This design was run with modified .lib files in place of the original ASAP7 PDK's. Gate delays, capacitances and power were changed (see the excerpt below), so these are not the results of the original ASAP7. The PDK's .lef, .gds and wire RC files are unchanged.

**config.mk**
```make
export PLATFORM = asap7
export DESIGN_NAME = clint_timer
export DESIGN_NICKNAME = d
export VERILOG_FILES = /design/src/rtl/clint_pkg.sv /design/src/rtl/clint_prescaler.sv /design/src/rtl/clint_timer.sv
export SDC_FILE = /design/constraint.sdc
export NUM_CORES = 1
export LEC_CHECK = 0
export BC_NLDM_LIB_FILES = /design/modified/asap7sc7p5t_AO_RVT_FF_nldm_211120.lib /design/modified/asap7sc7p5t_INVBUF_RVT_FF_nldm_220122.lib /design/modified/asap7sc7p5t_OA_RVT_FF_nldm_211120.lib /design/modified/asap7sc7p5t_SIMPLE_RVT_FF_nldm_211120.lib /design/modified/asap7sc7p5t_SEQ_RVT_FF_nldm_220123.lib
export BUFFER_PORTS_ARGS = -buffer_cell BUFx2_ASAP7_75t_R
export CAP_MARGIN = 30
export CORE_ASPECT_RATIO = 1.1
export CORE_MARGIN = 2
export CORE_UTILIZATION = 62
export CORNER = BC
export CTS_CLUSTER_DIAMETER = 15
export CTS_CLUSTER_SIZE = 20
export DETAILED_ROUTE_END_ITERATION = 10
export PLACE_DENSITY = 0.83
export RECOVER_POWER = 100
export SYNTH_ARGS = -nofsm -noshare
export SYNTH_HDL_FRONTEND = slang
export SYNTH_SLANG_ARGS = --single-unit
```
**constraint.sdc**
```tcl
# times in ps, capacitances in fF
create_clock -name clock -period 360 [get_ports clock]
set_clock_uncertainty 5 [all_clocks]
set_input_delay 36 -clock clock [delete_from_list [all_inputs] [get_ports clock]]
set_output_delay 36 -clock clock [all_outputs]
set_load 10 [all_outputs]
```
**src/rtl/clint_pkg.sv**
```systemverilog
// Shared register map, bus FSM states and reset constants for the CLINT.
package clint_pkg;

    localparam int MSIP_OFF        = 'h00;
    localparam int MTIMECMP_LO_OFF = 'h08;
    localparam int MTIMECMP_HI_OFF = 'h0C;
    localparam int MTIME_LO_OFF    = 'h10;
    localparam int MTIME_HI_OFF    = 'h14;
    localparam int PRESC_OFF       = 'h18;

    localparam logic [63:0] MTIMECMP_RESET = 64'hFFFF_FFFF_FFFF_FFFF;

    typedef enum logic {
        IDLE = 1'b0,
        RESP = 1'b1
    } bus_state_e;

endpackage

```
**src/rtl/clint_prescaler.sv**
```systemverilog
// Tick generator for mtime: one tick every presc+1 clocks.
module clint_prescaler #(
    parameter int PRESC_W = 8
) (
    input  logic               clock,
    input  logic               reset,
    input  logic               clear,
    input  logic [PRESC_W-1:0] presc,
    output logic               tick
);

    logic [PRESC_W-1:0] count;

    assign tick = (count == presc);

    // Count up to presc and wrap; a presc write restarts the period from 0.
    always_ff @(posedge clock or negedge reset) begin
        if (!reset) begin
            count <= '0;
        end else if (clear || tick) begin
            count <= '0;
        end else begin
            count <= count + 1'b1;
        end
    end

endmodule

```
**src/rtl/clint_timer.sv**
```systemverilog
// Core-local interruptor: mtime, mtimecmp, msip and presc behind a 32-bit
// valid/ready register bus, driving the core's mtip and msip inputs.
module clint_timer
    import clint_pkg::*;
#(
    parameter int                 ADDR_W      = 5,
    parameter int                 PRESC_W     = 8,
    parameter logic [PRESC_W-1:0] PRESC_RESET = '0
) (
    input  logic              clock,
    input  logic              reset,
    input  logic              io_bus_valid,
    output logic              io_bus_ready,
    input  logic              io_bus_write,
    input  logic [ADDR_W-1:0] io_bus_addr,
    input  logic [31:0]       io_bus_wdata,
    output logic              io_bus_rvalid,
    output logic [31:0]       io_bus_rdata,
    output logic              io_interrupts_mtip,
    output logic              io_interrupts_msip
);

    bus_state_e         state;
    bus_state_e         state_next;
    logic               ready_c;
    logic               rvalid_c;
    logic               accept;
    logic               wr;
    logic [ADDR_W-1:0]  word_addr;
    logic               sel_msip, sel_cmp_lo, sel_cmp_hi;
    logic               sel_mt_lo, sel_mt_hi, sel_presc;
    logic               msip_q;
    logic [63:0]        mtime;
    logic [63:0]        mtimecmp;
    logic [PRESC_W-1:0] presc;
    logic               tick;
    logic               lo_carry;
    logic               mtip_q;
    logic [31:0]        rdata_c;
    logic [31:0]        rdata_q;

    // Byte lanes [1:0] are ignored: decode on the word-aligned address.
    assign word_addr  = io_bus_addr & ~ADDR_W'(3);
    assign sel_msip   = (word_addr == ADDR_W'(MSIP_OFF));
    assign sel_cmp_lo = (word_addr == ADDR_W'(MTIMECMP_LO_OFF));
    assign sel_cmp_hi = (word_addr == ADDR_W'(MTIMECMP_HI_OFF));
    assign sel_mt_lo  = (word_addr == ADDR_W'(MTIME_LO_OFF));
    assign sel_mt_hi  = (word_addr == ADDR_W'(MTIME_HI_OFF));
    assign sel_presc  = (word_addr == ADDR_W'(PRESC_OFF));

    // Bus FSM state register.
    always_ff @(posedge clock or negedge reset) begin
        if (!reset) begin
            state <= IDLE;
        end else begin
            state <= state_next;
        end
    end

    // Bus FSM next state and handshake outputs.
    always_comb begin
        state_next = state;
        ready_c    = 1'b0;
        rvalid_c   = 1'b0;
        case (state)
            IDLE: begin
                ready_c = 1'b1;
                if (io_bus_valid) begin
                    state_next = RESP;
                end
            end
            RESP: begin
                rvalid_c   = 1'b1;
                state_next = IDLE;
            end
        endcase
    end

    assign accept        = ready_c & io_bus_valid;
    assign wr            = accept & io_bus_write;
    // ready must read 0 while reset is held even though the FSM sits in IDLE.
    assign io_bus_ready  = ready_c & reset;
    assign io_bus_rvalid = rvalid_c;
    assign io_bus_rdata  = rdata_q;

    clint_prescaler #(
        .PRESC_W (PRESC_W)
    ) u_prescaler (
        .clock (clock),
        .reset (reset),
        .clear (wr & sel_presc),
        .presc (presc),
        .tick  (tick)
    );

    // Carry into the high half is taken from the pre-write low half.
    assign lo_carry = tick & (mtime[31:0] == 32'hFFFF_FFFF);

    // mtime: bus write to a half wins over that half's increment.
    always_ff @(posedge clock or negedge reset) begin
        if (!reset) begin
            mtime <= '0;
        end else begin
            if (wr && sel_mt_lo) begin
                mtime[31:0] <= io_bus_wdata;
            end else if (tick) begin
                mtime[31:0] <= mtime[31:0] + 32'd1;
            end
            if (wr && sel_mt_hi) begin
                mtime[63:32] <= io_bus_wdata;
            end else if (lo_carry) begin
                mtime[63:32] <= mtime[63:32] + 32'd1;
            end
        end
    end

    // Software-visible configuration registers.
    always_ff @(posedge clock or negedge reset) begin
        if (!reset) begin
            mtimecmp <= MTIMECMP_RESET;
            msip_q   <= 1'b0;
            presc    <= PRESC_RESET;
        end else if (wr) begin
            if (sel_cmp_lo) mtimecmp[31:0]  <= io_bus_wdata;
            if (sel_cmp_hi) mtimecmp[63:32] <= io_bus_wdata;
            if (sel_msip)   msip_q          <= io_bus_wdata[0];
            if (sel_presc)  presc           <= io_bus_wdata[PRESC_W-1:0];
        end
    end

    // Timer interrupt: registered unsigned 64-bit compare.
    always_ff @(posedge clock or negedge reset) begin
        if (!reset) begin
            mtip_q <= 1'b0;
        end else begin
            mtip_q <= (mtime >= mtimecmp);
        end
    end

    assign io_interrupts_mtip = mtip_q;
    assign io_interrupts_msip = msip_q;

    // Read mux; unmapped words read as zero.
    always_comb begin
        rdata_c = '0;
        if (sel_msip)        rdata_c = {31'b0, msip_q};
        else if (sel_cmp_lo) rdata_c = mtimecmp[31:0];
        else if (sel_cmp_hi) rdata_c = mtimecmp[63:32];
        else if (sel_mt_lo)  rdata_c = mtime[31:0];
        else if (sel_mt_hi)  rdata_c = mtime[63:32];
        else if (sel_presc)  rdata_c = 32'(presc);
    end

    // Response data captured at acceptance and held through RESP; writes return 0.
    always_ff @(posedge clock or negedge reset) begin
        if (!reset) begin
            rdata_q <= '0;
        end else if (accept) begin
            rdata_q <= io_bus_write ? 32'd0 : rdata_c;
        end
    end

endmodule

```
**asap7_excerpts/config.mk**
```make
# From asap7/config.mk (excerpt)
# The design's config.mk overrides what is set with ?=.
export DONT_USE_CELLS          = *x1p*_ASAP7* *xp*_ASAP7*
export DONT_USE_CELLS          += SDF* ICG*
export IO_PLACER_H             ?= M4
export IO_PLACER_V             ?= M5
export MIN_ROUTING_LAYER       ?= M2
export MIN_CLK_ROUTING_LAYER   ?= M4
export MAX_ROUTING_LAYER       ?= M7
```
**asap7_excerpts/tech.lef**
```lef
# From asap7/lef/asap7_tech_1x_201209.lef (excerpt)
LAYER M1
  TYPE ROUTING ;
  DIRECTION VERTICAL ;
  PITCH 0.036 ;
  WIDTH 0.018 ;
END M1
LAYER M2
  TYPE ROUTING ;
  DIRECTION HORIZONTAL ;
  WIDTH 0.018 ;
  PITCH 0.045 0.036 ;
END M2
LAYER M3
  TYPE ROUTING ;
  DIRECTION VERTICAL ;
  PITCH 0.036 ;
  WIDTH 0.018 ;
END M3
LAYER M4
  TYPE ROUTING ;
  DIRECTION HORIZONTAL ;
  PITCH 0.048 ;
  WIDTH 0.024 ;
END M4
LAYER M5
  TYPE ROUTING ;
  DIRECTION VERTICAL ;
  PITCH 0.048 ;
  WIDTH 0.024 ;
END M5
LAYER M6
  TYPE ROUTING ;
  DIRECTION HORIZONTAL ;
  PITCH 0.064 ;
  WIDTH 0.032 ;
END M6
LAYER M7
  TYPE ROUTING ;
  DIRECTION VERTICAL ;
  PITCH 0.064 ;
  WIDTH 0.032 ;
  TYPE ROUTING ;
  DIRECTION VERTICAL ;
END M7
# From asap7/lef/asap7sc7p5t_28_R_1x_220121a.lef (excerpt)
SITE asap7sc7p5t
  CLASS CORE ;
  SIZE 0.054 BY 0.270 ;
END asap7sc7p5t
```
**asap7_excerpts/setRC.tcl**
```tcl
# From asap7/setRC.tcl (excerpt)
# Resistance in kohm and capacitance in fF, per um of wire. Final timing uses extracted values instead.
set_layer_rc -layer M2 -resistance 4.62311E-02 -capacitance 1.84542E-01
set_layer_rc -layer M3 -resistance 3.63251E-02 -capacitance 1.53955E-01
set_layer_rc -layer M4 -resistance 2.03083E-02 -capacitance 1.89434E-01
set_layer_rc -layer M5 -resistance 1.93005E-02 -capacitance 1.71593E-01
set_layer_rc -layer M6 -resistance 1.18619E-02 -capacitance 1.76146E-01
set_layer_rc -layer M7 -resistance 1.25311E-02 -capacitance 1.47030E-01
set_wire_rc -signal -resistance 3.23151E-02 -capacitance 1.73323E-01
set_wire_rc -clock -resistance 5.13971E-02 -capacitance 1.44549E-01
```
**asap7_excerpts/modified/cells.lib**
```liberty
/* modified .lib (not the original values) */
/* Excerpt of the modified library that the flow read. It holds, for a selection of cell families,
   the type with the most instances after synthesis of the first run. Some cells of the worst setup
   path after synthesis of the first run are included. Some of that path's arcs have their delay
   table, with only the index points near the path's slews and loads. Further tables are examples,
   with their first few index points only. All files have the units and conditions of the first.
   Other cells, attributes and tables are omitted. */
/* /design/modified/asap7sc7p5t_AO_RVT_FF_nldm_211120.lib (modified) */
library (asap7sc7p5t_AO_RVT_FF_nldm_211120) {
  delay_model : table_lookup;
  capacitive_load_unit (1,ff);
  leakage_power_unit : "1pW";
  time_unit : "1ps";
  voltage_unit : "1V";
  input_threshold_pct_fall : 50;
  input_threshold_pct_rise : 50;
  nom_voltage : 0.77;
  output_threshold_pct_fall : 50;
  output_threshold_pct_rise : 50;
  slew_lower_threshold_pct_fall : 10;
  slew_lower_threshold_pct_rise : 10;
  slew_upper_threshold_pct_fall : 90;
  slew_upper_threshold_pct_rise : 90;
  lu_table_template (delay_template_7x7_x1) {
    variable_1 : input_net_transition;
    variable_2 : total_output_net_capacitance;
  }
  power_lut_template (power_template_7x7_x1) {
    variable_1 : input_transition_time;
    variable_2 : total_output_net_capacitance;
  }
  cell (AO21x1_ASAP7_75t_R) {
    area : 0.08748;
    leakage_power () {
      value : 77.0942;
    }
    pin (Y) {
      direction : output;
      function : "(A1 * A2) + (B)";
      max_capacitance : 46.08;
      timing () {
        related_pin : "A1";
        timing_sense : positive_unate;
        timing_type : combinational;
        cell_rise (delay_template_7x7_x1) {
          index_1 ("5, 10");
          index_2 ("0.72, 1.44, 2.88");
          values ( \
            "13.0438, 15.4501, 19.7602", \
            "13.9726, 16.3828, 20.6872" \
          );
        }
      }
      internal_power () {
        related_pin : "B";
        when : "(!A1 * !A2)";
        rise_power (power_template_7x7_x1) {
          index_1 ("5, 10");
          index_2 ("0.72, 1.44");
          values ( \
            "0.138265, 0.14477", \
            "0.131626, 0.136978" \
          );
        }
      }
    }
    pin (A1) {
      direction : input;
      capacitance : 0.657208;
      rise_capacitance : 0.657208;
      fall_capacitance : 0.648293;
    }
    pin (A2) {
      direction : input;
      capacitance : 0.672223;
      rise_capacitance : 0.672223;
      fall_capacitance : 0.672041;
    }
    pin (B) {
      direction : input;
      capacitance : 0.672531;
      rise_capacitance : 0.664427;
      fall_capacitance : 0.672531;
    }
  }
}
/* /design/modified/asap7sc7p5t_INVBUF_RVT_FF_nldm_220122.lib (modified) */
library (asap7sc7p5t_INVBUF_RVT_FF_nldm_211120) {
  lu_table_template (delay_template_7x7_x1) {
    variable_1 : input_net_transition;
    variable_2 : total_output_net_capacitance;
  }
  cell (BUFx2_ASAP7_75t_R) {
    area : 0.0729;
    leakage_power () {
      value : 54.7965;
    }
    pin (Y) {
      direction : output;
      function : "A";
      max_capacitance : 92.16;
      timing () {
        related_pin : "A";
        timing_sense : positive_unate;
        timing_type : combinational;
        cell_rise (delay_template_7x7_x1) {
          index_1 ("5, 10, 20");
          index_2 ("1.44, 2.88, 5.76");
          values ( \
            "8.21312, 9.69331, 12.318", \
            "9.2, 10.6764, 13.3027", \
            "10.9489, 12.4161, 15.0358" \
          );
        }
      }
    }
    pin (A) {
      direction : input;
      capacitance : 0.761695;
      rise_capacitance : 0.761695;
      fall_capacitance : 0.761252;
    }
  }
  cell (INVx1_ASAP7_75t_R) {
    area : 0.04374;
    leakage_power () {
      value : 29.0284;
    }
    pin (Y) {
      direction : output;
      function : "!A";
      max_capacitance : 46.08;
      timing () {
        related_pin : "A";
        timing_sense : negative_unate;
        timing_type : combinational;
        cell_rise (delay_template_7x7_x1) {
          index_1 ("5, 10, 20");
          index_2 ("0.72, 1.44, 2.88");
          values ( \
            "5.3025, 7.31871, 11.2668", \
            "6.81146, 9.03558, 12.9658", \
            "8.94693, 11.9012, 16.5565" \
          );
        }
      }
    }
    pin (A) {
      direction : input;
      capacitance : 0.683716;
      rise_capacitance : 0.683678;
      fall_capacitance : 0.683716;
    }
  }
}
/* /design/modified/asap7sc7p5t_OA_RVT_FF_nldm_211120.lib (modified) */
library (asap7sc7p5t_OA_RVT_FF_nldm_211120) {
  lu_table_template (delay_template_7x7_x1) {
    variable_1 : input_net_transition;
    variable_2 : total_output_net_capacitance;
  }
  power_lut_template (power_template_7x7_x1) {
    variable_1 : input_transition_time;
    variable_2 : total_output_net_capacitance;
  }
  cell (OA211x2_ASAP7_75t_R) {
    area : 0.11664;
    pin (Y) {
      direction : output;
      function : "(A1 * B * C) + (A2 * B * C)";
      max_capacitance : 92.16;
      timing () {
        related_pin : "A2";
        timing_sense : positive_unate;
        timing_type : combinational;
        cell_fall (delay_template_7x7_x1) {
          index_1 ("10, 20, 40");
          index_2 ("1.44, 2.88");
          values ( \
            "18.6104, 20.8114", \
            "21.0272, 23.2284", \
            "25.4813, 27.6645" \
          );
        }
      }
    }
    pin (A1) {
      direction : input;
      capacitance : 0.692692;
      rise_capacitance : 0.686898;
      fall_capacitance : 0.692692;
    }
    pin (A2) {
      direction : input;
      capacitance : 0.730136;
      rise_capacitance : 0.729686;
      fall_capacitance : 0.730136;
    }
    pin (B) {
      direction : input;
      capacitance : 0.559382;
      rise_capacitance : 0.559382;
      fall_capacitance : 0.550772;
    }
    pin (C) {
      direction : input;
      capacitance : 0.572494;
      rise_capacitance : 0.572494;
      fall_capacitance : 0.562102;
    }
  }
  cell (OA22x2_ASAP7_75t_R) {
    area : 0.1458;
    leakage_power () {
      value : 106.709;
    }
    pin (Y) {
      direction : output;
      function : "(A1 * B1) + (A1 * B2) + (A2 * B1) + (A2 * B2)";
      max_capacitance : 92.16;
      internal_power () {
        related_pin : "B2";
        when : "(!A1 * A2 * !B1)";
        rise_power (power_template_7x7_x1) {
          index_1 ("5, 10, 20");
          index_2 ("1.44, 2.88, 5.76");
          values ( \
            "0.272704, 0.284674, 0.29875", \
            "0.26541, 0.276907, 0.291133", \
            "0.25904, 0.264808, 0.271722" \
          );
        }
      }
    }
    pin (A1) {
      direction : input;
      capacitance : 0.781842;
      rise_capacitance : 0.772056;
      fall_capacitance : 0.781842;
    }
    pin (A2) {
      direction : input;
      capacitance : 0.831476;
      rise_capacitance : 0.831089;
      fall_capacitance : 0.831476;
    }
    pin (B1) {
      direction : input;
      capacitance : 0.7209;
      rise_capacitance : 0.7209;
      fall_capacitance : 0.720458;
    }
    pin (B2) {
      direction : input;
      capacitance : 0.791304;
      rise_capacitance : 0.791304;
      fall_capacitance : 0.782875;
    }
  }
}
/* /design/modified/asap7sc7p5t_SIMPLE_RVT_FF_nldm_211120.lib (modified) */
library (asap7sc7p5t_SIMPLE_RVT_FF_nldm_250407) {
  lu_table_template (delay_template_7x7) {
    variable_1 : input_net_transition;
    variable_2 : total_output_net_capacitance;
  }
  cell (AND2x2_ASAP7_75t_R) {
    area : 0.08748;
    cell_leakage_power : 59.4032;
    leakage_power () {
      value : 59.4032;
    }
    pin (Y) {
      direction : output;
      function : "(A * B)";
      max_capacitance : 92.16;
      timing () {
        related_pin : "A";
        timing_sense : positive_unate;
        timing_type : combinational;
        cell_rise (delay_template_7x7) {
          index_1 ("5, 10, 20");
          index_2 ("1.44, 2.88, 5.76");
          values ( \
            "12.021, 14.0794, 17.6301", \
            "12.8234, 14.8798, 18.4258", \
            "14.2554, 16.3227, 19.8792" \
          );
        }
      }
    }
    pin (A) {
      direction : input;
      capacitance : 0.820014;
      rise_capacitance : 0.820014;
      fall_capacitance : 0.803642;
    }
    pin (B) {
      direction : input;
      capacitance : 0.836666;
      rise_capacitance : 0.835402;
      fall_capacitance : 0.836666;
    }
  }
  cell (MAJx2_ASAP7_75t_R) {
    area : 0.13122;
    cell_leakage_power : 125.764;
    leakage_power () {
      value : 125.764;
    }
    pin (Y) {
      direction : output;
      function : "(A * B) + (A * C) + (B * C)";
      max_capacitance : 92.16;
      timing () {
        related_pin : "A";
        timing_sense : positive_unate;
        timing_type : combinational;
        cell_rise (delay_template_7x7) {
          index_1 ("5, 10");
          index_2 ("1.44, 2.88, 5.76");
          values ( \
            "15.0712, 17.4029, 21.3918", \
            "16.3811, 18.7092, 22.6884" \
          );
        }
      }
    }
    pin (A) {
      direction : input;
      capacitance : 0.646887;
      rise_capacitance : 0.646887;
      fall_capacitance : 0.646587;
    }
    pin (B) {
      direction : input;
      capacitance : 1.22569;
      rise_capacitance : 1.21486;
      fall_capacitance : 1.22569;
    }
    pin (C) {
      direction : input;
      capacitance : 1.05552;
      rise_capacitance : 1.05302;
      fall_capacitance : 1.05552;
    }
  }
  cell (NAND2x1_ASAP7_75t_R) {
    area : 0.08748;
    cell_leakage_power : 38.7021;
    leakage_power () {
      value : 38.7021;
    }
    pin (Y) {
      direction : output;
      function : "(!A) + (!B)";
      max_capacitance : 46.08;
      timing () {
        related_pin : "A";
        timing_sense : negative_unate;
        timing_type : combinational;
        cell_rise (delay_template_7x7) {
          index_1 ("5, 10, 20");
          index_2 ("0.72, 1.44, 2.88");
          values ( \
            "7.21209, 9.0742, 12.6938", \
            "8.7364, 10.6096, 14.2539", \
            "11.4337, 13.6625, 17.4505" \
          );
        }
      }
    }
    pin (A) {
      direction : input;
      capacitance : 1.57531;
      rise_capacitance : 1.57531;
      fall_capacitance : 1.52615;
    }
    pin (B) {
      direction : input;
      capacitance : 1.5776;
      rise_capacitance : 1.57525;
      fall_capacitance : 1.5776;
    }
  }
  cell (NOR2x1_ASAP7_75t_R) {
    area : 0.08748;
    cell_leakage_power : 41.2856;
    leakage_power () {
      value : 41.2856;
    }
    pin (Y) {
      direction : output;
      function : "(!A * !B)";
      max_capacitance : 46.08;
    }
    pin (A) {
      direction : input;
      capacitance : 1.10033;
      rise_capacitance : 1.06328;
      fall_capacitance : 1.10033;
    }
    pin (B) {
      direction : input;
      capacitance : 1.11523;
      rise_capacitance : 1.11523;
      fall_capacitance : 1.11325;
    }
  }
  cell (NOR2x2_ASAP7_75t_R) {
    area : 0.1458;
    pin (Y) {
      direction : output;
      function : "(!A * !B)";
      max_capacitance : 92.16;
      timing () {
        related_pin : "A";
        timing_sense : negative_unate;
        timing_type : combinational;
        cell_rise (delay_template_7x7) {
          index_1 ("10, 20, 40");
          index_2 ("1.44, 2.88");
          values ( \
            "7.06772, 8.82358", \
            "8.43337, 10.5337", \
            "10.2662, 12.8481" \
          );
        }
      }
    }
    pin (A) {
      direction : input;
      capacitance : 2.12939;
      rise_capacitance : 2.05917;
      fall_capacitance : 2.12939;
    }
    pin (B) {
      direction : input;
      capacitance : 2.24885;
      rise_capacitance : 2.24885;
      fall_capacitance : 2.24458;
    }
  }
  cell (OR3x1_ASAP7_75t_R) {
    area : 0.08748;
    cell_leakage_power : 37.1314;
    leakage_power () {
      value : 37.1314;
    }
    pin (Y) {
      direction : output;
      function : "(A) + (B) + (C)";
      max_capacitance : 46.08;
    }
    pin (A) {
      direction : input;
      capacitance : 0.725601;
      rise_capacitance : 0.725601;
      fall_capacitance : 0.724238;
    }
    pin (B) {
      direction : input;
      capacitance : 0.680638;
      rise_capacitance : 0.667621;
      fall_capacitance : 0.680638;
    }
    pin (C) {
      direction : input;
      capacitance : 0.717357;
      rise_capacitance : 0.702811;
      fall_capacitance : 0.717357;
    }
  }
  cell (OR4x1_ASAP7_75t_R) {
    area : 0.10206;
    pin (Y) {
      direction : output;
      function : "(A) + (B) + (C) + (D)";
      max_capacitance : 46.08;
      timing () {
        related_pin : "B";
        timing_sense : positive_unate;
        timing_type : combinational;
        cell_fall (delay_template_7x7) {
          index_1 ("10, 20, 40");
          index_2 ("1.44, 2.88, 5.76");
          values ( \
            "26.1832, 30.6492, 38.1732", \
            "28.2098, 32.6778, 40.2094", \
            "31.9732, 36.5089, 44.1424" \
          );
        }
      }
      timing () {
        related_pin : "D";
        timing_sense : positive_unate;
        timing_type : combinational;
        cell_fall (delay_template_7x7) {
          index_1 ("20, 40, 80");
          index_2 ("2.88, 5.76");
          values ( \
            "33.5957, 41.1088", \
            "35.976, 43.5532", \
            "39.3993, 47.1401" \
          );
        }
      }
    }
    pin (A) {
      direction : input;
      capacitance : 0.729192;
      rise_capacitance : 0.729192;
      fall_capacitance : 0.727472;
    }
    pin (B) {
      direction : input;
      capacitance : 0.681146;
      rise_capacitance : 0.66838;
      fall_capacitance : 0.681146;
    }
    pin (C) {
      direction : input;
      capacitance : 0.679691;
      rise_capacitance : 0.665629;
      fall_capacitance : 0.679691;
    }
    pin (D) {
      direction : input;
      capacitance : 0.699792;
      rise_capacitance : 0.684504;
      fall_capacitance : 0.699792;
    }
  }
  cell (TIEHIx1_ASAP7_75t_R) {
    area : 0.04374;
    cell_leakage_power : 0.631338;
    leakage_power () {
      value : 0.631338;
    }
    pin (H) {
      direction : output;
      function : "1";
    }
  }
  cell (XNOR2x2_ASAP7_75t_R) {
    area : 0.16038;
    cell_leakage_power : 95.7063;
    leakage_power () {
      value : 95.7063;
    }
    pin (Y) {
      direction : output;
      function : "(A * B) + (!A * !B)";
      max_capacitance : 92.16;
      timing () {
        related_pin : "A";
        timing_sense : non_unate;
        timing_type : combinational;
        cell_rise (delay_template_7x7) {
          index_1 ("5, 10, 20");
          index_2 ("1.44, 2.88");
          values ( \
            "13.6853, 15.1818", \
            "14.4479, 15.9479", \
            "15.7825, 17.2806" \
          );
        }
      }
    }
    pin (A) {
      direction : input;
      capacitance : 1.19046;
      rise_capacitance : 1.18341;
      fall_capacitance : 1.19046;
    }
    pin (B) {
      direction : input;
      capacitance : 1.11577;
      rise_capacitance : 1.11577;
      fall_capacitance : 1.01004;
    }
  }
}
/* /design/modified/asap7sc7p5t_SEQ_RVT_FF_nldm_220123.lib (modified) */
library (asap7sc7p5t_SEQ_RVT_FF_nldm_220123) {
  lu_table_template (delay_template_7x7) {
    variable_1 : input_net_transition;
    variable_2 : total_output_net_capacitance;
  }
  power_lut_template (passive_power_template_7x1) {
    variable_1 : input_transition_time;
  }
  cell (DFFASRHQNx1_ASAP7_75t_R) {
    area : 0.37908;
    leakage_power () {
      value : 146.817;
    }
    pin (QN) {
      direction : output;
      function : "IQN";
      max_capacitance : 46.08;
      timing () {
        related_pin : "CLK";
        timing_sense : non_unate;
        timing_type : rising_edge;
        cell_fall (delay_template_7x7) {
          index_1 ("5, 10, 20");
          index_2 ("2.88, 5.76, 11.52, 23.04");
          values ( \
            "37.8728, 45.6758, 58.2598, 80.7233", \
            "39.1185, 46.9192, 59.5027, 81.9469", \
            "41.3903, 49.1913, 61.7726, 84.2125" \
          );
        }
      }
    }
    pin (CLK) {
      direction : input;
      capacitance : 0.538373;
      rise_capacitance : 0.538373;
      fall_capacitance : 0.538165;
      internal_power () {
        when : "(!D * !RESETN * !SETN * !QN)";
        rise_power (passive_power_template_7x1) {
          index_1 ("5, 10, 20");
          values ( \
            "0.411435, 0.405482, 0.399716" \
          );
        }
      }
    }
    pin (D) {
      direction : input;
      capacitance : 0.667069;
      rise_capacitance : 0.667069;
      fall_capacitance : 0.663947;
    }
    pin (RESETN) {
      direction : input;
      capacitance : 0.859113;
      rise_capacitance : 0.859113;
      fall_capacitance : 0.856324;
    }
    pin (SETN) {
      direction : input;
      capacitance : 1.24597;
      rise_capacitance : 1.24346;
      fall_capacitance : 1.24597;
    }
    ff (IQN,IQNN) {
      clear : "!SETN";
      clocked_on : "CLK";
      next_state : "!D";
      preset : "!RESETN";
    }
  }
}
```
Results with the modified .lib:
# --- Yosys cells after proc, flatten, opt, wreduce, memory -nomap -nowiden ---
# Index checks and enable logic that the tools add are counted.
op_classes:
  add_sub_neg: 3
  reduce_logical: 10
  n_mux: 16
  bitwise: 6
  magnitude_cmp: 1
  n_eq_ne: 7
ops:
  columns: ["cell", "n"]
  rows:
  - ["2-to-1 mux 32 bit", 10]
  - ["adder 32 x 1 -> 32 bit (second input constant)", 2]
  - ["greater-or-equal comparator 64 bit", 1]
  - ["== test 32 bit (second input constant)", 1]
  - ["2-to-1 mux 8 bit", 2]
  - ["== test 3 bit (second input constant)", 3]
  - ["adder 8 x 1 -> 8 bit (second input constant)", 1]
  - ["== test 8 bit", 1]
  - ["AND reduction 2 bit", 4]
  - ["== test 3 x 2 -> 1 bit (second input constant)", 2]
  - ["bitwise AND 1 bit", 5]
  - ["logical NOT 5 bit", 1]
  - ["nonzero test 2 bit", 2]
  - ["2-to-1 mux 1 bit", 3]
  - ["logical AND 1 bit", 2]
  - ["case mux 1 bit (2 select lines)", 1]
  - ["logical OR 1 bit", 1]
  - ["NOT 1 bit", 1]
totals:
  regBits: 179
  in_bits: 41
  wordCells: 53

# --- Longest topological paths before layout ---
# Gate-level depths: netlist of the first run.
depth:
  ltp_word: 8
  ltp_mapped: 10

# --- Cells and area by module ---
# A second synthesis of the first run with hierarchy kept.
hier_totals:
  hier_cells: 1139
  hier_area_um2: 163.063
modules_own_cells:
  columns: ["mod", "cells_per_inst", "area_each_um2", "seq_area_each_um2", "instances"]
  rows:
  - ["clint_timer", 1093, 155.452, 64.823, 1]
  - ["clint_prescaler", 46, 7.611, 3.033, 1]

# --- Least setup slack after synthesis of the first run ---
# OpenSTA, ideal clock, no wires.
synth_timing:
  path_kind: "reg-to-reg"
  start: "reg mtime[32]"
  end: "reg mtime[59]"
  t_arrival_ps: 256.7
  path_stages_with_launch: 8
  synth_period_minus_slack_ps: 273.7
  path_slack_ps: 86.3
  path_buffers: 0
  path_cell_list: "DFFASRHQNx1 OR3x2 OR4x1 OR4x1 OR4x1 OR5x1 OA211x2 NOR2x2"
synth_between:
  elab_chain_cells: 3
synth_rtl:
  columns: ["item", "line", "text"]
  rows:
  - ["from (decl)", "clint_timer.sv:33", "logic [63:0] mtime;"]
  - ["from (signal assigned)", "clint_timer.sv:110", "mtime[63:32] <= io_bus_wdata;"]
  - ["from (signal assigned)", "clint_timer.sv:112", "mtime[63:32] <= mtime[63:32] + 32'd1;"]
  - ["adder 32 x 1 -> 32 bit", "clint_timer.sv:112", null]
  - ["2-to-1 mux 32 bit", "clint_timer.sv:111", "end else if (lo_carry) begin"]
  - ["2-to-1 mux 32 bit", "clint_timer.sv:109", "if (wr && sel_mt_hi) begin"]
# Every way passes these cells. The select of a mux whose other input is x is not followed.
# A chain may end at the register's enable or synchronous reset.

# --- Worst setup path after layout of the first run ---
layout_timing:
  start: "reg mtime[10]"
  end: "reg mtime[45]"
layout_between:
  elab_chain_cells: 3
layout_rtl:
  columns: ["item", "line", "text"]
  rows:
  - ["from (signal assigned)", "clint_timer.sv:105", "mtime[31:0] <= io_bus_wdata;"]
  - ["from (signal assigned)", "clint_timer.sv:107", "mtime[31:0] <= mtime[31:0] + 32'd1;"]
  - ["== test 32 bit", "clint_timer.sv:97", "assign lo_carry = tick & (mtime[31:0] == 32'hFFFF_FFFF);"]
  - ["bitwise AND 1 bit", "clint_timer.sv:97", null]
  - ["nonzero test 2 bit (no line)", null, null]
# Every way passes these cells.

# --- The excerpt's cells in the synthesized netlist of the first run ---
synth_cell_usage:
  columns: ["cell", "n", "area_um2"]
  rows:
  - ["DFFASRHQNx1", 179, 67.855]
  - ["AO21x1", 163, 14.259]
  - ["INVx1", 119, 5.205]
  - ["AND2x2", 74, 6.474]
  - ["NOR2x1", 67, 5.861]
  - ["BUFx2", 61, 4.447]
  - ["OA22x2", 56, 8.165]
  - ["XNOR2x2", 48, 7.698]
  - ["OR3x1", 44, 3.849]
  - ["NAND2x1", 34, 2.974]
  - ["OR4x1", 29, 2.960]
  - ["OA211x2", 22, 2.566]
  - ["MAJx2", 6, 0.787]
  - ["NOR2x2", 1, 0.146]
  - ["TIEHIx1", 1, 0.044]
  - ["types not in the excerpt (27)", 230, 28.898]
  - ["total", 1134, 162.188]

# --- Worst setup path after synthesis of the first run, arc by arc ---
# OpenSTA, ideal clock, no wires.
synth_path_start:
  path_kind: "reg-to-reg"
  launch_clk_at_ps: 0.0
synth_arcs:
  columns: ["cell", "pins", "edges", "in_slew_ps", "load_cap_fF", "cell_delay_ps", "t_out_ps"]
  rows:
  - ["DFFASRHQNx1", "CLK to QN", "rise to fall", 0.0, 6.67, 46.4, 46.4]
  - ["OR3x2", "A to Y", "fall to fall", 36.2, 4.84, 35.5, 82.0]
  - ["OR4x1", "B to Y", "fall to fall", 18.2, 4.14, 35.6, 117.6]
  - ["OR4x1", "B to Y", "fall to fall", 25.4, 4.18, 37.1, 154.7]
  - ["OR4x1", "D to Y", "fall to fall", 25.7, 3.42, 35.7, 190.4]
  - ["OR5x1", "E to Y", "fall to fall", 22.5, 2.31, 38.4, 228.7]
  - ["OA211x2", "A2 to Y", "fall to fall", 18.9, 2.13, 21.8, 250.6]
  - ["NOR2x2", "A to Y", "fall to rise", 10.3, 0.67, 6.2, 256.7]
synth_path_end:
  t_arrival_ps: 256.7
  required_ps: 343.1
  path_slack_ps: 86.3

Results with the modified .lib:
==> results of run 1 <==
-- how the worst max path moves through the flow --
stage,startpoint,endpoint
global placement,mtime[32],mtime[59]
finish,mtime[10],mtime[45]
floorplan,mtime[32],mtime[59]
detailed placement,mtime[32],mtime[59]
CTS,mtime[32],mtime[59]
global route,mtime[10],mtime[45]
-- report_power, final --
part	leakage (nW)	switching (mW)	internal, mW
registers	15.6	0.311	1.07
clock network	3.04	0.335	0.286
logic	48.0	0.481	0.628
total	66.7	1.13	1.98
-- sequential cells by signal (all words and copies together) (netlist names) --
register and cells:
u_prescaler.count 8, presc 8, state 1, mtimecmp 64
io_bus_rdata 32, mtime 64, io_interrupts_msip 1, io_interrupts_mtip 1
-- cells in the mapped netlist (all sizes together) --
cell,count,area share [%]
OA21,13,0.82
AOI211,2,0.22
NAND2,34,1.8
XOR2,23,2.3
OR2,18,0.97
OA31,1,0.13
DFFASRHQN,179,42
MAJ,6,0.49
AND5,3,0.22
OA222,14,1.5
OAI21,50,3.6
AND2,74,4.0
NOR3,4,0.40
OA211,22,1.6
AOI21,3,0.22
NOR2,68,3.7
OA221,1,0.14
AO22,17,1.4
AO222,3,0.32
OA22,56,5.0
XNOR2,50,5.0
AO31,1,0.14
OR5,9,0.65
AO21,164,8.9
TIEHI,1,0.027
BUF,68,3.2
AOI22,6,0.54
AO211,1,0.14
AND3,27,1.5
OR3,45,2.4
INV,119,3.2
AO32,1,0.072
OR4,29,1.8
AND4,4,0.25
AO221,6,0.54
OAI22,12,1.1
-- metal layers --
| layer | vias up | share of wire [%] | global-route usage (%) |
|---|---|---|---|
| M5 | 0 | 2.6 | 2.149 |
| M2 | 6695 | 32 | 23.92 |
| M7 | - | 0 | 0.04202 |
| M1 | 4261 | - | - |
| M6 | 0 | 0 | 0 |
| M4 | 96 | 12 | 1.939 |
| M3 | 955 | 53 | 23.32 |
-- kinds of logic after synthesis --
group | Yosys count
other cells | 1
compound gates | 373
flops | 179
buf+inv | 187
simple gates | 315
xor+xnor | 73
fa+ha+maj | 6
-- worst max-delay path, stage by stage, from the launching register on --
cell and delay, ps:
DFFASRHQNx1 50, OR4x1 39, OR4x1 33, OR4x1 42
OR3x1 28, BUFx2 21, OR3x1 30, OA211x2 22
AO21x1 17
-- stage by stage --
| step | power, mW | worst slack [ps] | cell area (sq um) |
|---|---|---|---|
| 2_1_floorplan | 2.345 | 86.34 | 170.0 |
| 3_3_place_gp | 2.473 | 71.35 | 175.7 |
| 3_5_place_dp | 2.488 | 70.08 | 176.0 |
| 4_1_cts | 3.104 | 67.54 | 181.9 |
| 5_1_grt | 3.185 | 52.68 | 181.7 |
| 6_report | 3.112 | 54.50 | 181.7 |
-- layout make-up --
cell class,count,area share (%)
timing repair buffer,109,4.422
tap,124,1.990
multi-input combinational,767,46.24
sequential,179,37.35
clock inverter,12,0.7705
inverter,119,2.865
tie,179,4.310
clock buffer,20,2.047
==> flow_metrics.tcl, run 1 <==
set metrics [dict create \
    r2r_cells 8 \
    path_class "flop to flop" \
    cts_buffers 17 \
    post_cts_resized 0 \
    violations "max-capacitance violations" \
    drtIter0Drc 502 \
    core_sq_um 256.7 \
    tns_ps 0 \
    whs_ps 1.422 \
    insertion_delay_ps 46 \
    synth.avg_cell_area_sq_um 0.1430 \
    ys_ff_latch 179 \
    first_global_vias 10583 \
    syn_inst 1134 \
    cp_max_fo 18 \
    grt_start_max_net_pins 93 \
    grt_pass1_wl_microns 5635 \
    wl_m3_microns 1937 \
    hold_path_depth 2 \
    wl_m2_microns 1145 \
    start_util_pct 63.18 \
    min_to "mtimecmp[47]" \
    p_per_area_nw_per_um2 17130 \
    postRouteAntennaNets 0 \
    min_from "io_bus_wdata[15]" \
    routabilityCongestion 0.6057 \
    place_hpwl_microns 2605 \
    fin_util_pct 70.76 \
    hold_viol_final 0 \
    cts_hold_buf 11 \
    ys_seq_area_share_pct 41.84 \
    ys_types 42 \
    fin_crit_ps 305.5 \
    synth-simple-area-share_pct 17.73 \
    gr-total-overflow 0 \
    final_cell_mix "DFFASRHQNx1, TIEHIx1, AO21x1" \
    area_growth_pct 12.01 \
    root_buffer "BUFx4" \
    die_area_sq_um 407.1 \
    ir_drop_uv 7368 \
    cp_data_arrival_time_ps 339 \
    antenna_cells 0 \
    fp-row-count 62 \
    holdCritPathClass "input pin to flop" \
    wire_per_inst_microns 2.404 \
    relSlewSlack_pct 13.65 \
    rsz0062_at_grt "false" \
    cts_buffer_depth 2 \
    multiInputGateArea_sq_um 84.01 \
    ys_warn_count 1 \
    die_w_microns 19.42 \
    final.period_utilization_pct 84.86 \
    wl_microns 3627 \
    pin_count 77 \
    final_cell_count_no_fill 1509 \
    r2r-start "mtime[10]" \
    startpoint_type "flop" \
    synth_fa_ha_area_share_pct 0.4854 \
    cp-end-kind "flop" \
    synth-xor-area-share_pct 7.237 \
    portBuffers 74 \
    wl_m4_microns 451 \
    h-tree-depth 4 \
    cts_tree "built" \
    dp_cells 1463 \
    r2r-end "mtime[45]" \
    cp.required_ps 394 \
    cap_violations 1 \
    vias_per_cell 7.957 \
    cts_sinks 179 \
    reg2reg_setup_slack_ps 55 \
    synth_compound_area_share_pct 26.32 \
    status "complete, but fails checks" \
    synth_comb_area_leader "compound AO/OA/AOI/OAI gates" \
    mappedNetlistArea_sq_um 162.2 \
    die_h_microns 20.96 \
    max_freq_mhz 3273 \
    drive_gt1_share_pct 30.69 \
    fillers 1335 \
    seq_area_sq_um 67.86 \
    post-cts-setup-buffers 0 \
    clkSlewWorstSetupHoldPaths_ps 12 \
    tightest_slew_ps 276.3 \
    nets 1413 \
    firstDrtPassIters 4 \
    drv_slew 0 \
    setup_viol 0 \
    leakagePower_nw 66.73 \
    drc_errors 0 \
    vias 12007 \
    grt_usage_pct 10.63 \
]
Note: power is estimated with default switching activity, not from simulation.
==> run 2: changes to the inputs <==
- clock period: 360 -> 300 ps (I/O delays scaled with it)
Results with the modified .lib:
==> run 2 against run 1 <==
- the run now ends clean
- final cell count is 3.8% higher
- wire length is 2.0% higher
- register-to-register slack worse by 42 ps
- global-route usage is 0.35 points higher
==> flow_metrics.tcl, run 2 (synthesized netlist as in run 1, its figures left out) <==
set metrics [dict create \
    status "finished, final reports clean" \
    p_sw_share_pct 36.86 \
    start_util_pct 63.18 \
    firstDrtPassIters 4 \
    drc_errors 0 \
    grtUsagem2_pct 24.26 \
    gr-total-overflow 0 \
    cts_buffer_depth 2 \
    place_hpwl_microns 2649 \
    antenna_cells 0 \
    min_from "io_bus_wdata[26]" \
    critPathMaxStageDelay_ps 41 \
    grtUsagem4_pct 2.043 \
    nets 1470 \
    r2r-start "mtime[34]" \
    post_cts_resized 0 \
    core_sq_um 256.7 \
    area_growth_pct 15.48 \
    final.period_utilization_pct 95.82 \
    ir_drop_uv 7784 \
    cp.required_ps 327 \
    cts_buffers 17 \
    insertion_delay_ps 46 \
    fin_crit_ps 287.5 \
    cap_violations 0 \
    drv_slew 0 \
    portBuffers 74 \
    tightest_slew_ps 178.9 \
    max_freq_mhz 3479 \
    power.switching_mw 1.403 \
    top_usage_layer "M3" \
    min_to "mtime[58]" \
    vias 12227 \
    intPower_mw 2.403 \
    clockPowerShare_pct 20.2 \
    wire_per_inst_microns 2.361 \
    startpoint_type "flop" \
    r2r-end "mtime[59]" \
    hold_path_depth 4 \
    r2r_cells 7 \
    postRouteAntennaNets 0 \
    grt_pass1_wl_microns 5853 \
    wl_m2_microns 1149 \
    pin_count 77 \
    fp-row-count 62 \
    drtIter0Drc 368 \
    wl_m4_microns 442 \
    seqPwrFrac_pct 42.2 \
    path_delay_family "simple AND/OR/NAND/NOR gates" \
    die_h_microns 20.96 \
    die_w_microns 19.42 \
    grt_usage_pct 10.98 \
    leakagePower_nw 69.27 \
    cts_tree "built" \
    cts_sinks 179 \
    path_class "flop to flop" \
    h-tree-depth 4 \
    grt_start_max_net_pins 54 \
    cp_num_buf_inv 0 \
    cp_max_fo 6 \
    drive_gt1_share_pct 33.36 \
    crit_chain "OR3x1 -> OR4x1 -> OR4x1 -> OR4x1 -> OR5x1 -> OA211x2 -> NOR2x2" \
    fin_util_pct 72.96 \
    vias_per_cell 7.808 \
    reg2reg_setup_slack_ps 13 \
    whs_ps 1.714 \
    tns_ps 0 \
    setup_viol 0 \
    crit_top_cell "OR4x1" \
    p_comb_share_pct 37.7 \
    p_per_area_nw_per_um2 20320 \
    cp-end-kind "flop" \
    die_area_sq_um 407.1 \
    routabilityCongestion 0.6157 \
    wl_m3_microns 2027 \
    cp_data_arrival_time_ps 314 \
    grt_use_m3_pct 24.69 \
    clkSlewWorstSetupHoldPaths_ps 10 \
    final_cell_mix "DFFASRHQNx1, TIEHIx1, AO21x1" \
    rsz0062_at_grt "false" \
    holdCritPathClass "input pin to flop" \
    hold_viol_final 0 \
    wl_microns 3698 \
    root_buffer "BUFx4" \
    crit_slowest_cell "OR4x1" \
    relSlewSlack_pct 44.11 \
    first_global_vias 11082 \
]
[run 2: worst max path at each step]
stage          startpoint        end  slack [ps]  cells past startpoint
2_1_floorplan   mtime[32]  mtime[59]          26                      7
3_3_place_gp    mtime[34]  mtime[59]          25                      7
3_5_place_dp    mtime[34]  mtime[59]          24                      7
4_1_cts         mtime[34]  mtime[59]          19                      7
5_1_grt         mtime[34]  mtime[59]           6                      7
6_report        mtime[34]  mtime[59]          13                      7
[run 2: power by group through the flow]
stage / combinational (mW) / clock, mW / sequential (mW)
2_1_floorplan: 1.23 / 0 / 1.58
3_3_place_gp: 1.39 / 0 / 1.61
3_5_place_dp: 1.41 / 0 / 1.62
4_1_cts: 1.43 / 0.770 / 1.60
5_1_grt: 1.48 / 0.800 / 1.62
6_report: 1.43 / 0.768 / 1.60
[run 2: area by class of cell]
class	count	area [sq um]
well taps	124	3.616
tie cells	179	7.829
multi-input cells	767	83.95
flip-flops and latches	179	67.86
fillers	1333	69.43
inverters	119	5.205
clock buffers	17	3.368
repair buffers	166	12.54
clock inverters	15	2.931
[run 2: per-layer routing]
metal / vias to the layer above / part of all wire, %
M7: - / 0
M6: 0 / 0.027
M5: 2 / 2.1
M4: 82 / 12
M3: 966 / 55
M2: 6801 / 31
M1: 4376 / -
[run 2: what timing repair did]
item / in CTS / in global routing
hold endpoints to repair: 183 / 10
hold buffers: 39 / 6
setup endpoints to repair: 0 / 0
setup buffers: 0 / 0
[run 2: worst min-delay path, delay by kind of cell]
kind | cells | cell delay, ps
AO/OA/AOI/OAI | 1 | 7
buffers and inverters | 2 | 18
AND/OR/NAND/NOR | 1 | 6
[run 2: per-stage QoR]
step / power, mW / worst slack (ps) / instance area, sq um / std cells
floorplan: 2.814 / 26.34 / 170.0 / 1312
global placement: 3.004 / 25.05 / 178.3 / 1488
detailed placement: 3.027 / 23.55 / 178.7 / 1489
CTS: 3.799 / 18.53 / 187.8 / 1560
global route: 3.898 / 6.339 / 187.3 / 1566
finish: 3.806 / 12.53 / 187.3 / 1566
==> run 3: changes to the inputs <==
- ABC_AREA: not set -> 1
- CORE_UTILIZATION: 62 -> 35
- PLACE_DENSITY: 0.83 -> not set
Results with the modified .lib:
==> run 3 against run 2 <==
- critical path depth grew 3
- via count grew 12%
- sequential share of layout area shrank 2.5 points
- critical path type unchanged
- highest routed layer is now M5
==> flow_metrics.tcl, run 3 <==
set metrics [dict create \
    hold_viol_final 0 \
    vias_per_cell 7.679 \
    tns_ps 0 \
    wire_per_inst_microns 2.661 \
    cts_sinks 179 \
    crit_top_cell "AND4x1" \
    h-tree-depth 4 \
    nets 1641 \
    fin_crit_ps 268.0 \
    post-cts-setup-buffers 0 \
    fin_util_pct 40.61 \
    leakagePower_nw 79.01 \
    syn_inst 1321 \
    crit_chain "NOR2x1 -> AND4x1 -> AND4x1 -> AND4x1 -> BUFx2 -> INVx2 -> OAI21x1 -> BUFx6f -> NAND2x1 -> OAI21x1" \
    pin_count 77 \
    p_per_area_nw_per_um2 19540 \
    path_delay_family "simple AND/OR/NAND/NOR gates" \
    post_dp_cell_area_sq_um 193.2 \
    whs_ps 3.727 \
    critPathMaxStageDelay_ps 45 \
    max_freq_mhz 3731 \
    relSlewSlack_pct 30.81 \
    synth_top_cell_by_area "DFFASRHQNx1" \
    ys_warn_count 1 \
    synthArstFlopShare_pct 100.0 \
    status "finished, final reports clean" \
    vias 13707 \
    gr-total-overflow 0 \
    setup_viol 0 \
    die_w_microns 25.43 \
    cp_num_buf_inv 3 \
    antenna_cells 0 \
    root_buffer "BUFx8" \
    portBuffers 74 \
    postRouteAntennaNets 0 \
    startpoint_type "flop" \
    grt_pass1_wl_microns 7067 \
    dp_cells 1715 \
    routabilityCongestion 0.5687 \
    place_hpwl_microns 3359 \
    cp.required_ps 326 \
    final_common_cell "INVx1" \
    crit_slowest_cell "DFFASRHQNx1" \
    cts_buffers 17 \
    synthTopCellsByArea "DFFASRHQNx1, AND3x1, AO21x1" \
    synth.avg_cell_area_sq_um 0.1339 \
    fillers 2507 \
    fp-row-count 86 \
    cp_data_arrival_time_ps 294 \
    yosys.area.top_type_share_pct 38.37 \
    start_util_pct 35.71 \
    ir_drop_uv 6578 \
    ys_ff_latch 179 \
    area_growth_pct 13.73 \
    drtIter0Drc 230 \
    drive_gt1_share_pct 23.43 \
    tightest_slew_ps 221.4 \
    final.period_utilization_pct 89.33 \
    core_sq_um 495.3 \
    cts_tree "built" \
    cp-end-kind "flop" \
    firstDrtPassIters 4 \
    mappedNetlistArea_sq_um 176.9 \
    die_area_sq_um 701.3 \
    synth_common_cells "INVx1, DFFASRHQNx1, AND3x1" \
    clkSlewWorstSetupHoldPaths_ps 8 \
    fin_area_sq_um 201.1 \
    die_h_microns 27.58 \
    ys_seq_area_share_pct 38.37 \
    wl_microns 4750 \
    yosysMostFrequentCell "INVx1" \
    insertion_delay_ps 46 \
    final_cell_count_no_fill 1785 \
    drv_slew 0 \
    path_class "flop to flop" \
    final_cell_mix "INVx1, DFFASRHQNx1, TIEHIx1" \
    ys.flop_type "DFFASRHQNx1" \
    grt_start_max_net_pins 66 \
    cts_buffer_depth 2 \
    rsz0062_at_grt "false" \
    holdCritPathClass "input pin to flop" \
    ys_types 41 \
    drc_errors 0 \
    cap_violations 0 \
    cp_max_fo 15 \
    first_global_vias 12162 \
    grt_usage_pct 8.083 \
]
run 3: changes by cell type after synthesis, sizes merged, moves of 43 or more:
cell	delta
AND2	-45
AND3	+126
AO21	-44
INV	+92
NAND2	+77
OA22	-49
OR3	-43
run 3: area by class of cell:
type / instances / area [sq um] / area share, %
tie: 179 / 7.829 / 3.893
multi-input combinational: 865 / 93.43 / 46.45
timing repair buffer: 147 / 11.12 / 5.531
inverter: 211 / 9.390 / 4.668
clock inverter: 12 / 0.8019 / 0.3987
tap: 172 / 5.016 / 2.494
clock buffer: 20 / 5.686 / 2.827
sequential: 179 / 67.86 / 33.74
run 3: logic make-up (layout without fill, tap and decap cells):
kind of cell	count (synthesis)	count (layout)	share of synthesized area [%]
compound gates	375	375	24.34
xor+xnor	73	73	6.620
fa+ha+maj	14	14	1.039
buf+inv	276	390	8.392
flops	179	179	38.37
other cells	1	179	0.02473
simple gates	403	403	21.22
run 3: routing by layer:
metal | GRT usage (%) | routed length (microns) | up-vias
M7 | 0 | 0 | -
M6 | 0 | 0 | 0
M5 | 2.452 | 179 | 0
M4 | 1.916 | 429 | 118
M3 | 16.98 | 2414 | 813
M2 | 17.85 | 1727 | 7904
M1 | - | - | 4872
run 3: final timing paths:
check / slack (ps) / from / cells past startpoint / endpoint
worst max-delay path: 32 / mtime[1] / 10 / mtime[45]
worst min-delay path: 4 / io_bus_wdata[28] / 3 / mtimecmp[60]
worst max register to register: 32 / mtime[1] / 10 / mtime[45]
worst min register to register: 27 / io_bus_rdata[29] / 1 / io_bus_rdata[29]
max in group asynchronous: 142 / reset / 4 / mtimecmp[37]
min in group asynchronous: 11 / reset / 3 / mtimecmp[54]
run 3: metrics by stage:
stage,power (mW),worst slack [ps]
finish,3.931,32.00
global route,4.041,20.23
CTS,3.949,52.17
detailed placement,2.990,51.02
global placement,2.977,55.81
floorplan,2.777,85.67
run 3: power breakdown:
group | switching [mW] | total, mW | internal, mW
combinational | 0.851 | 1.57 | 0.717
clock | 0.433 | 0.941 | 0.508
sequential | 0.228 | 1.42 | 1.19
total | 1.51 | 3.93 | 2.42
run 3: worst min-delay path: stages:
cell	delay, ps
BUFx2	7
BUFx2	10
OA21x2	13
run 3: timing repair:
| action | in CTS | in global routing |
|---|---|---|
| resized for setup | 0 | 0 |
| endpoints found under the hold margin | 70 | 1 |
| setup endpoints to repair | 0 | 0 |
| hold buffers | 37 | 1 |
